[src/rtl/sram_write_arbiter_if.sv]
// Bundles the four write requesters and the two registered SRAM write ports.
// The arbiter uses the slave view; the requester/SRAM side uses the master view.
interface sram_write_arbiter_if;
    logic [3:0]   Req_In;
    logic [31:0]  Addr_In;
    logic [127:0] Data_In;
    logic [3:0]   Grant_Out;
    logic [31:0]  Port_W_A_Data_Out;
    logic [7:0]   Port_W_A_Address_Out;
    logic         Port_W_A_Write_Enable_Out;
    logic [31:0]  Port_W_B_Data_Out;
    logic [7:0]   Port_W_B_Address_Out;
    logic         Port_W_B_Write_Enable_Out;
    logic [1:0]   Rr_Pointer_Out;

    modport slave (
        input  Req_In, Addr_In, Data_In,
        output Grant_Out,
        output Port_W_A_Data_Out, Port_W_A_Address_Out, Port_W_A_Write_Enable_Out,
        output Port_W_B_Data_Out, Port_W_B_Address_Out, Port_W_B_Write_Enable_Out,
        output Rr_Pointer_Out
    );

    modport master (
        output Req_In, Addr_In, Data_In,
        input  Grant_Out,
        input  Port_W_A_Data_Out, Port_W_A_Address_Out, Port_W_A_Write_Enable_Out,
        input  Port_W_B_Data_Out, Port_W_B_Address_Out, Port_W_B_Write_Enable_Out,
        input  Rr_Pointer_Out
    );
endinterface

[src/rtl/sram_write_arbiter.sv]
// Round-robin arbiter granting up to two of four write requesters onto SRAM ports A and B.
// Define WRITE_ADDRESS_COLLISION_CHECK_EN to stop port B from taking port A's address.
module sram_write_arbiter (
    input  logic                  Clk_In,
    input  logic                  Reset_In,
    sram_write_arbiter_if.slave   bus
);

    logic [7:0]  reqAddr [4];
    logic [31:0] reqData [4];

    logic [1:0]  rrPtr_q, rrPtr_d;
    logic        weA_q, weB_q;
    logic [7:0]  addrA_q, addrB_q;
    logic [31:0] dataA_q, dataB_q;

    logic [3:0]  grant;
    logic        aValid, bValid;
    logic [1:0]  aIdx, bIdx;

    always_comb begin
        for (int i = 0; i < 4; i++) begin
            reqAddr[i] = bus.Addr_In[8*i +: 8];
            reqData[i] = bus.Data_In[32*i +: 32];
        end
    end

    // Walk the requesters starting at the pointer; first hit takes A, next eligible hit takes B.
    always_comb begin
        logic [1:0] idx;
        logic       bBlocked;
        grant    = '0;
        aValid   = 1'b0;
        bValid   = 1'b0;
        aIdx     = '0;
        bIdx     = '0;
        idx      = '0;
        bBlocked = 1'b0;
        for (int k = 0; k < 4; k++) begin
            idx = rrPtr_q + 2'(k);
`ifdef WRITE_ADDRESS_COLLISION_CHECK_EN
            bBlocked = (reqAddr[idx] == reqAddr[aIdx]);
`else
            bBlocked = 1'b0;
`endif
            if (bus.Req_In[idx]) begin
                if (!aValid) begin
                    aValid     = 1'b1;
                    aIdx       = idx;
                    grant[idx] = 1'b1;
                end else if (!bValid && !bBlocked) begin
                    bValid     = 1'b1;
                    bIdx       = idx;
                    grant[idx] = 1'b1;
                end
            end
        end
    end

    always_comb begin
        rrPtr_d = rrPtr_q;
        if (aValid) begin
            rrPtr_d = (bValid ? bIdx : aIdx) + 2'd1;
        end
    end

    // A port without a grant drops its enable but keeps its last address and data.
    always_ff @(posedge Clk_In or posedge Reset_In) begin
        if (Reset_In) begin
            rrPtr_q <= '0;
            weA_q   <= 1'b0;
            weB_q   <= 1'b0;
            addrA_q <= '0;
            addrB_q <= '0;
            dataA_q <= '0;
            dataB_q <= '0;
        end else begin
            rrPtr_q <= rrPtr_d;
            weA_q   <= aValid;
            weB_q   <= bValid;
            if (aValid) begin
                addrA_q <= reqAddr[aIdx];
                dataA_q <= reqData[aIdx];
            end
            if (bValid) begin
                addrB_q <= reqAddr[bIdx];
                dataB_q <= reqData[bIdx];
            end
        end
    end

    assign bus.Grant_Out                 = Reset_In ? 4'b0000 : grant;
    assign bus.Port_W_A_Data_Out         = dataA_q;
    assign bus.Port_W_A_Address_Out      = addrA_q;
    assign bus.Port_W_A_Write_Enable_Out = weA_q;
    assign bus.Port_W_B_Data_Out         = dataB_q;
    assign bus.Port_W_B_Address_Out      = addrB_q;
    assign bus.Port_W_B_Write_Enable_Out = weB_q;
    assign bus.Rr_Pointer_Out            = rrPtr_q;

endmodule

[src/flat_wrapper.sv]
// flat-port wrapper written by rule: the top's interface ports become plain ports
module sram_write_arbiter_flat 
  (Clk_In, Reset_In, bus_Req_In, bus_Addr_In, bus_Data_In, bus_Grant_Out, bus_Port_W_A_Data_Out, bus_Port_W_A_Address_Out, bus_Port_W_A_Write_Enable_Out, bus_Port_W_B_Data_Out, bus_Port_W_B_Address_Out, bus_Port_W_B_Write_Enable_Out, bus_Rr_Pointer_Out);
  sram_write_arbiter_if bus_i ();
  input  logic Clk_In;
  input  logic Reset_In;
  input wire logic [$bits(bus_i.Req_In)-1:0] bus_Req_In;
  input wire logic [$bits(bus_i.Addr_In)-1:0] bus_Addr_In;
  input wire logic [$bits(bus_i.Data_In)-1:0] bus_Data_In;
  output wire logic [$bits(bus_i.Grant_Out)-1:0] bus_Grant_Out;
  output wire logic [$bits(bus_i.Port_W_A_Data_Out)-1:0] bus_Port_W_A_Data_Out;
  output wire logic [$bits(bus_i.Port_W_A_Address_Out)-1:0] bus_Port_W_A_Address_Out;
  output wire logic [$bits(bus_i.Port_W_A_Write_Enable_Out)-1:0] bus_Port_W_A_Write_Enable_Out;
  output wire logic [$bits(bus_i.Port_W_B_Data_Out)-1:0] bus_Port_W_B_Data_Out;
  output wire logic [$bits(bus_i.Port_W_B_Address_Out)-1:0] bus_Port_W_B_Address_Out;
  output wire logic [$bits(bus_i.Port_W_B_Write_Enable_Out)-1:0] bus_Port_W_B_Write_Enable_Out;
  output wire logic [$bits(bus_i.Rr_Pointer_Out)-1:0] bus_Rr_Pointer_Out;
  assign bus_i.Req_In = bus_Req_In;
  assign bus_i.Addr_In = bus_Addr_In;
  assign bus_i.Data_In = bus_Data_In;
  assign bus_Grant_Out = bus_i.Grant_Out;
  assign bus_Port_W_A_Data_Out = bus_i.Port_W_A_Data_Out;
  assign bus_Port_W_A_Address_Out = bus_i.Port_W_A_Address_Out;
  assign bus_Port_W_A_Write_Enable_Out = bus_i.Port_W_A_Write_Enable_Out;
  assign bus_Port_W_B_Data_Out = bus_i.Port_W_B_Data_Out;
  assign bus_Port_W_B_Address_Out = bus_i.Port_W_B_Address_Out;
  assign bus_Port_W_B_Write_Enable_Out = bus_i.Port_W_B_Write_Enable_Out;
  assign bus_Rr_Pointer_Out = bus_i.Rr_Pointer_Out;
  sram_write_arbiter u_core (.Clk_In(Clk_In), .Reset_In(Reset_In), .bus(bus_i));
endmodule
[config.mk]
export PLATFORM = ihp-sg13g2
export DESIGN_NAME = sram_write_arbiter_flat
export DESIGN_NICKNAME = d
export VERILOG_FILES = /design/src/rtl/sram_write_arbiter_if.sv /design/src/rtl/sram_write_arbiter.sv /design/src/flat_wrapper.sv
export SDC_FILE = /design/constraint.sdc
export NUM_CORES = 1
export LEC_CHECK = 0
export ABC_CLOCK_PERIOD_IN_PS = 3100
export BUFFER_PORTS_ARGS = -buffer_cell sg13g2_buf_2
export CAP_MARGIN = 10
export CORE_MARGIN = 24
export CORE_UTILIZATION = 57
export DETAILED_ROUTE_END_ITERATION = 10
export HOLD_SLACK_MARGIN = 0.05
export PLACE_DENSITY = 0.89
export SLEW_MARGIN = 40
export SYNTH_ARGS = -nofsm -noshare
export SYNTH_HDL_FRONTEND = slang
export SYNTH_SLANG_ARGS = --single-unit
[constraint.sdc]
create_clock -name Clk_In -period 3.1 [get_ports Clk_In]
set_input_delay 0.31 -clock Clk_In [delete_from_list [all_inputs] [get_ports Clk_In]]
set_output_delay 0.31 -clock Clk_In [all_outputs]
set_load 0.02 [all_outputs]
### Word-level counts from Yosys, hierarchy flattened

Cells that the tools add are included.

* output and inout bits: 88
* word-level logic and storage cells: 93
* bits in registers: 84

* reductions and logical operators: 4
* magnitude comparators: 10
* multiplexer cells: 63
* bitwise logic cells: 5
* $add $sub $neg: 4

Operators by type and width (count)
* $bmux W32 S2: 2
* $mux W32: 4
* $mux W4: 9
* $bmux W8 S2: 2
* $mux W2: 16
* $mux W8: 4
* $mux W1: 18
* $lt A2 B3 Y1 const B: 4
* $or A4 B4 Y4: 3
* $bmux W1 S2: 4
* $demux W1 S2: 4
* $ge A2 B1 Y1 const B: 4
* $ge A3 B3 Y1 const B: 2
* $not A2 Y3: 2
* $add A2 B1 Y2 const B: 2
* $add A2 B2 Y2 const B: 2
* $logic_and A1 B1 Y1: 4

### Depth between registers and ports, before layout

Gate-level depths: netlist of run 1.

* word-level depth: 16
* depth in mapped cells: 11

### Least setup slack after synthesis of run 1

OpenSTA, ideal clock, no wires.

* path kind: input-to-reg
* start: input bus_Req_In[1]
* end: register u_core.addrB_q[2] (netlist: u_core.bus.Port_W_B_Address_Out[2])
* library setup time: 125 ps
* data arrival time: 1289 ps
* stages: 11
* path slack: 1685 ps
* required time: 2975 ps
* cells stage by stage: buf_8 -> buf_16 -> mux2_1 -> a221oi_1 -> o21ai_1 -> buf_4 -> buf_16 -> buf_16 -> mux2_1 -> nor2_2 -> nor3_2

* longest elaborated chain between the ends: 15
* elaborated cells between the ends (all ways): 29

Ends and longest elaborated chain
* start: declaration: line flat_wrapper.sv:7 `input wire logic [$bits(bus_i.Req_In)-1:0] bus_Req_In;`
* $bmux W1 S2: line sram_write_arbiter.sv:46 `if (bus.Req_In[idx]) begin`
* $mux W1 (implied by the code): line sram_write_arbiter.sv:46
* $mux W1: line sram_write_arbiter.sv:46
* $mux W2 / $mux W1 (equally long branches): line sram_write_arbiter.sv:47 `if (!aValid) begin`
* $mux W2 / $mux W1 (equally long branches): line sram_write_arbiter.sv:46
* $mux W2: line sram_write_arbiter.sv:51 `end else if (!bValid && !bBlocked) begin`
* $mux W2: line sram_write_arbiter.sv:47
* $mux W2: line sram_write_arbiter.sv:46
* $mux W2: line sram_write_arbiter.sv:51
* $mux W2: line sram_write_arbiter.sv:47
* $mux W2: line sram_write_arbiter.sv:46
* $not A2 Y3 (implied by the code): line sram_write_arbiter.sv:86 `addrB_q <= reqAddr[bIdx];`
* $bmux W8 S2: line sram_write_arbiter.sv:86
* $mux W8 (implied by the code) (2 in series): line sram_write_arbiter.sv:86
* end signal: assignment: line sram_write_arbiter.sv:86
* end: declaration: line sram_write_arbiter.sv:14 `logic [7:0] addrA_q, addrB_q;`

Parallel ways exist; a longest one is shown, timed or not. The select of a mux whose other input is x is not followed.
A chain may end at the register's enable or synchronous reset.

### Worst setup path in the final report of run 1

* start: register u_core.rrPtr_q[0] (netlist: u_core.bus.Rr_Pointer_Out[0])
* end: register u_core.dataB_q[22] (netlist: u_core.bus.Port_W_B_Data_Out[22])

* longest elaborated chain between the ends: 15
* elaborated cells between the ends (all ways): 32

Ends and longest elaborated chain
* start: declaration: line sram_write_arbiter.sv:12 `logic [1:0] rrPtr_q, rrPtr_d;`
* start signal: assignment: line sram_write_arbiter.sv:78 `rrPtr_q <= rrPtr_d;`
* branches (longest 15 deep; another with $add A2 B1 Y2)
* end signal: assignment: line sram_write_arbiter.sv:87 `dataB_q <= reqData[bIdx];`
* end: declaration: line sram_write_arbiter.sv:15 `logic [31:0] dataA_q, dataB_q;`

Several ways; the timed one is not identified. The select of a mux whose other input is x is not followed.

==> run_results.csv, run 1 <==
group,metric,value,unit
outcome,outcome,"finished, violations left",
outcome,violations,"max-fanout violations",
clock_network,cts_setup_buffers,0,
critical_path,crit_path_max_fanout,8,
timing,drv_fanout,1,
synthesis,yosysTopAreaCell,"dfrbpq_1",
drt,detail-route-antenna-nets,0,
synthesis,yosys_warnings,1,
synthesis,ys_seq_area_share,36.0,%
critical_path,r2r_slack,980,ps
finish,layout_commonest_cell,"buf_2",
clock_network,clockRootBuffer,"buf_8",
power,p_seq_share,39.6,%
finish,seq_area,0.00412,mm2
timing,setup_tns,0,ps
timing,tightestPinTransition,398,ps
global_routing,grt_pass1_vias,6445,
clock_network,h-tree-depth,4,
critical_path,worstSetupStartpointType,"flop",
floorplan,row_count,36,
critical_path,critPathSlowestCell,"nor2b_1",
global_routing,gr-usage-metal2,29.4,%
place,place_area,0.0133,mm2
place,dp_cells,988,
place,pre_cts_ws,831,ps
timing,finalMaxSlewViolations,0,
critical_path,path_class,"reg -> reg",
finish,fin_area,0.0141,mm2
drt,wl_per_cell,32.7,um
synthesis,syn-num-nets,877,
clock_network,clockBufferDepth,2,
synthesis,syn_area,0.0114,mm2
synthesis,synthMuxAreaShare,21.9,%
critical_path,required,3260,ps
global_routing,metal3_usage,19.4,%
power,switching_share,31.6,%
floorplan,start_util,59.5,%
clock_network,cts_tree,"built",
global_routing,grt_usage,12.0,%
timing,timing.final.crit_share,68.4,%
power,peakVddDrop,3.55,mV
synthesis,ys_types,30,
finish,nFillCells,876,
global_routing,grt_pass1_wl,48500,um
timing,min_period,2120,ps
drt,drt-total-wl,33300,um
drt,drt_first_pass_iters,4,
synthesis,synth-xor-area-share,0,%
timing,fin_ws,979,ps
finish,syn2layout_area_growth,23.2,%
run,drv_cap,0,
floorplan,die_y,190,um
place,placement.io_buffers,253,
critical_path,cp_top_family,"simple AND/OR/NAND/NOR gates",
critical_path,max_stage_delay,360,ps
finish,diodes,0,
critical_path,crit_buf_inv,2,
clock_network,cts_buffers,17,
finish,utilization,73.3,%
synthesis,yosys.area_share.simple,25.2,%
critical_path,arrival,2280,ps
critical_path,path_cells,"nor2b_1 > a221oi_1 > o21ai_1 > buf_2 > buf_1 > mux2_1 > nor2_1 > nor3_2",
global_routing,grt_max_degree,17,
timing,finalSetupViolCount,0,
synthesis,netlist_instances,711,
floorplan,tap_cells,0,
global_routing,overflow,0,
power,power_frac_clock,20.3,%
floorplan,core,0.0192,mm2
place,hpwl,26700,um
power,power.density,402,mW/mm2
synthesis,synthTopCellsByArea,"dfrbpq_1, mux2_1, nor2_1, nand2_1, nor3_1",
floorplan,chipWidth,190,um
timing,rsz0062_at_grt,"false",
timing,hold_violations,0,
clock_network,clk_latency,290,ps
synthesis,ys_seq_elements,84,
timing,max_freq,0.471,GHz
global_routing,top_usage_layer,"Metal2",
synthesis,synth_top_area_share,36.0,%
hold_path,hold_path_class,"in -> reg",
drt,drtIter0Drc,571,
power,p_sw,1.79,mW
global_routing,gr-usage-metal4,0.321,%
finish,final_cells,1017,
power,finalPower,5.66,mW
floorplan,die_area,0.0359,mm2
power,comb_power_share,40.1,%
synthesis,synth_comb_area_leader,"simple AND/OR/NAND/NOR gates",
floorplan,io_pins,254,
timing,clock_skew,5.08,ps
power,p_leak,429,nW
finish,nNetsFinal,1173,
critical_path,end_kind,"flop",
synthesis,syn_avg_cell_area,16.1,um2
finish,multi_input_comb_area,0.00617,mm2
finish,drive_gt1_share,31.1,%
synthesis,synth_compound_area_share,6.90,%
power,intPower,3.87,mW
timing,hold-worst-slack,228,ps
timing,slew-limit-headroom,84.1,%
drt,post_drt_via_cell_ratio,6.19,
finish,mostFrequentLayoutCells,"buf_2, nor2_1, mux2_1, dfrbpq_1, buf_1",
clock_network,ctsResizeCount,0,
clock_network,path_clk_slew,30,ps
clock_network,cts_num_sinks,84,
drt,drc,0,
place,routabilityCongestion,0.633,
clock_network,cts_hold_buf,0,
global_routing,grt_antenna_before_repair,0,
drt,vias,6293,
-- path summary, 6_finish.rpt --
check / from / to / depth (start not counted)
min in group asynchronous: Reset_In / u_core.bus.Port_W_A_Data_Out[29]$_DFFE_PP0P_ / 2
max: u_core.bus.Rr_Pointer_Out[0]$_DFFE_PP0P_ / u_core.bus.Port_W_B_Data_Out[22]$_DFFE_PP0P_ / 8
max in group asynchronous: Reset_In / u_core.bus.Port_W_A_Data_Out[18]$_DFFE_PP0P_ / 5
max reg2reg: u_core.bus.Rr_Pointer_Out[0]$_DFFE_PP0P_ / u_core.bus.Port_W_B_Data_Out[22]$_DFFE_PP0P_ / 8
min: bus_Data_In[114] / u_core.bus.Port_W_B_Data_Out[18]$_DFFE_PP0P_ / 3
min reg2reg: u_core.bus.Port_W_B_Data_Out[28]$_DFFE_PP0P_ / u_core.bus.Port_W_B_Data_Out[28]$_DFFE_PP0P_ / 2
-- state kept, by name, summed over array words and instances, names as in the netlist --
signal                                flops
u_core.bus.Port_W_A_Write_Enable_Out      1
u_core.bus.Rr_Pointer_Out                 2
u_core.bus.Port_W_B_Write_Enable_Out      1
u_core.bus.Port_W_A_Data_Out             32
u_core.bus.Port_W_B_Address_Out           8
u_core.bus.Port_W_B_Data_Out             32
u_core.bus.Port_W_A_Address_Out           8
-- layout make-up --
class | instances | area share, %
clock inverters | 12 | 0.464
multi-input cells | 560 | 43.9
clock buffers | 17 | 5.33
flip-flops and latches | 84 | 29.3
repair buffers | 336 | 20.7
inverters | 8 | 0.426
-- worst register-to-register path, delay by kind of cell, from the launching register on --
| kind | cells | stage delay, ps |
|---|---|---|
| AND/OR/NAND/NOR | 3 | 540 |
| multiplexers | 1 | 220 |
| AO/OA/AOI/OAI | 2 | 510 |
| buffers and inverters | 2 | 480 |
| flip-flops | 1 | 250 |
-- Yosys cell counts, drive strengths merged --
cell type  number
buf            59
a21oi          19
nor2          182
a221oi          5
dfrbpq         84
o21ai          20
nand4           1
nand2b          5
a21o            5
nor2b           5
a22oi          27
nand3          25
nor3           60
and2            3
or4             1
mux2          138
inv             8
nand2          64
-- routing by layer --
layer | wire length (um) | up-vias
Metal1 | - | 3109
Metal2 | 16500 | 2898
Metal3 | 15300 | 277
Metal4 | 1450 | 9
Metal5 | 92 | -
-- power by group through the flow --
stage / clock (mW) / combinational, mW / sequential (mW)
finish: 1.15 / 2.27 / 2.24
detailed placement: 0 / 2.24 / 2.25
global placement: 0 / 2.19 / 2.23
global route: 1.20 / 2.43 / 2.27
CTS: 1.15 / 2.26 / 2.24
floorplan: 0 / 1.45 / 2.49
-- kinds of logic after synthesis --
family          count (synthesis)
simple gates                  346
mux                           138
flops                          84
compound gates                 76
buf+inv                        67
No activity file was read; power rests on OpenSTA's default activity.
==> inputs of run 2 (changes only) <==
--- a/config.mk
+++ b/config.mk
@@ -5,14 +5,14 @@
 export SDC_FILE = /design/constraint.sdc
 export NUM_CORES = 1
 export LEC_CHECK = 0
-export ABC_CLOCK_PERIOD_IN_PS = 3100
+export ABC_CLOCK_PERIOD_IN_PS = 1900
 export BUFFER_PORTS_ARGS = -buffer_cell sg13g2_buf_2
 export CAP_MARGIN = 10
 export CORE_MARGIN = 24
-export CORE_UTILIZATION = 57
+export CORE_UTILIZATION = 47
 export DETAILED_ROUTE_END_ITERATION = 10
 export HOLD_SLACK_MARGIN = 0.05
-export PLACE_DENSITY = 0.89
+export PLACE_DENSITY = 0.78
 export SLEW_MARGIN = 40
 export SYNTH_ARGS = -nofsm -noshare
 export SYNTH_HDL_FRONTEND = slang
==> constraint.sdc (replaced) <==
create_clock -name Clk_In -period 1.9 [get_ports Clk_In]
set_input_delay 0.19 -clock Clk_In [delete_from_list [all_inputs] [get_ports Clk_In]]
set_output_delay 0.19 -clock Clk_In [all_outputs]
set_load 0.02 [all_outputs]
==> run 2 against run 1 <==
Net effect: the run still ends with max-fanout violations unresolved; first-iteration DRC count shrank 11%; setup slack lost 750 ps; hold slack lost 120 ps; sequential share of layout area shrank 0.51 points; count of clock-buffer cells in the layout is the same; cell count grew 1.7%; register-to-register slack lost 750 ps; design area grew 1.8%; routed wire length shrank 1.7%; sequential power grew 63%; flip-flop and latch count is the same; via count shrank 2.6%; critical path type unchanged; largest power group unchanged; highest routed layer is now Metal4.
==> run_results.csv, run 2 (synthesis results as in run 1) <==
group,metric,value,unit
outcome,outcome,"finished, violations left",
outcome,violations,"max-fanout violations",
critical_path,worstReg2RegStart,"u_core.bus.Rr_Pointer_Out[1]$_DFFE_PP0P_",
global_routing,grt_usage,10.2,%
global_routing,grt_pass1_vias,6313,
global_routing,grt_antenna_before_repair,0,
clock_network,ctsResizeCount,0,
finish,layout_commonest_cell,"buf_2",
clock_network,cts_num_sinks,84,
critical_path,regToRegEndpoint,"u_core.bus.Port_W_B_Data_Out[25]$_DFFE_PP0P_",
finish,final_cells,1034,
floorplan,core,0.0235,mm2
floorplan,tap_cells,0,
floorplan,chipWidth,204,um
finish,syn2layout_area_growth,25.4,%
drt,drtIter0Drc,506,
timing,hold_violations,0,
place,hpwl,26900,um
finish,nNetsFinal,1190,
timing,tightestPinTransition,392,ps
critical_path,endpoint,"u_core.bus.Port_W_B_Data_Out[25]$_DFFE_PP0P_",
floorplan,row_count,40,
place,routabilityCongestion,0.596,
finish,mostFrequentLayoutCells,"buf_2, nor2_1, mux2_1, dfrbpq_1, buf_1",
timing,hold-worst-slack,109,ps
clock_network,clockRootBuffer,"buf_8",
drt,drt-total-wl,32700,um
timing,finalMaxSlewViolations,0,
finish,diodes,0,
drt,post_drt_via_cell_ratio,5.93,
power,power.density,649,mW/mm2
clock_network,cts_hold_buf,0,
timing,clock_skew,2.71,ps
hold_path,hold_path_class,"in -> reg",
critical_path,arrival,1850,ps
place,dp_cells,1005,
floorplan,die_area,0.0416,mm2
place,placement.io_buffers,253,
clock_network,cts_tree,"built",
critical_path,end_kind,"flop",
power,p_leak,668,nW
timing,finalSetupViolCount,0,
global_routing,grt_pass1_wl,47400,um
drt,wl_per_cell,31.7,um
drt,drc,0,
power,peakVddDrop,10.5,mV
critical_path,path_class,"reg -> reg",
run,drv_cap,0,
clock_network,clockBufferDepth,2,
global_routing,overflow,0,
drt,drt_first_pass_iters,5,
drt,vias,6131,
timing,setup_tns,0,ps
critical_path,required,2080,ps
drt,detail-route-antenna-nets,0,
power,finalPower,9.29,mW
critical_path,r2r_slack,230,ps
timing,drv_fanout,1,
clock_network,clk_latency,290,ps
timing,max_freq,0.598,GHz
timing,timing.final.crit_share,87.9,%
timing,min_period,1670,ps
clock_network,h-tree-depth,4,
floorplan,io_pins,254,
clock_network,cts_buffers,17,
global_routing,grt_max_degree,17,
finish,drive_gt1_share,33.0,%
critical_path,crit_path_max_fanout,8,
critical_path,worstSetupStartpointType,"flop",
timing,rsz0062_at_grt,"false",
timing,slew-limit-headroom,84.4,%
critical_path,r2r_cells,9,
floorplan,start_util,48.6,%
floorplan,die_y,204,um
clock_network,cts_setup_buffers,0,
clock_network,path_clk_slew,30,ps
critical_path,critPathLaunch,"u_core.bus.Rr_Pointer_Out[1]$_DFFE_PP0P_",
-- run 2: cell types whose count changed in the layout (fill, tap and decap cells not counted), sizes merged --
cell / before / now
buf: 353 / 370
-- run 2: per-stage QoR --
stage,utilization (%),setup slack (ps),instance area (um2)
finish,60.9,229,14300
global route,60.9,96.3,14300
CTS,60.9,238,14300
detailed placement,57.4,142,13500
global placement,57.4,137,13500
floorplan,-,47.5,11400
-- run 2: final cells by class --
class                   count  area, um2
clock buffers              17        749
multi-input cells         560       6170
repair buffers            353       3150
inverters                   8       59.9
flip-flops and latches     84       4120
fillers                  1293       9200
clock inverters            12       65.3
-- run 2: worst min path at each step --
| stage | start | endpoint | slack [ps] | depth (start not counted) |
|---|---|---|---|---|
| 2_1_floorplan | bus_Addr_In[27] | u_core.bus.Port_W_B_Address_Out[3]$_DFFE_PP0P_ | 320 | 2 |
| 3_3_place_gp | u_core.bus.Port_W_B_Data_Out[16]$_DFFE_PP0P_ | u_core.bus.Port_W_B_Data_Out[16]$_DFFE_PP0P_ | 290 | 2 |
| 3_5_place_dp | u_core.bus.Port_W_B_Data_Out[12]$_DFFE_PP0P_ | u_core.bus.Port_W_B_Data_Out[12]$_DFFE_PP0P_ | 300 | 2 |
| 4_1_cts | bus_Data_In[113] | u_core.bus.Port_W_B_Data_Out[17]$_DFFE_PP0P_ | 80 | 3 |
| 5_1_grt | bus_Data_In[106] | u_core.bus.Port_W_B_Data_Out[10]$_DFFE_PP0P_ | 80 | 3 |
| 6_report | bus_Addr_In[29] | u_core.bus.Port_W_B_Address_Out[5]$_DFFE_PP0P_ | 110 | 3 |
-- run 2: routing by layer --
metal	vias up	GRT usage, %	wire, um	part of all wire (%)
Metal5	-	0	0	0
Metal4	0	0.105	978	3.0
Metal3	186	16.2	14600	45
Metal2	2804	25.6	17200	52
Metal1	3141	-	-	-
-- run 2: power by group --
part	total (mW)	internal (mW)	switching, mW
Sequential	3.65	3.39	0.259
Clock	1.89	1.28	0.608
Combinational	3.76	1.75	2.01
-- run 2: critical path, stage by stage, from the launching register on --
cell and delay (ps):
dfrbpq_1 260, buf_1 180, buf_1 150, a221oi_1 60, o21ai_1 140, buf_2 170, buf_1 230, mux2_1 210
nor2_1 90, nor3_2 60
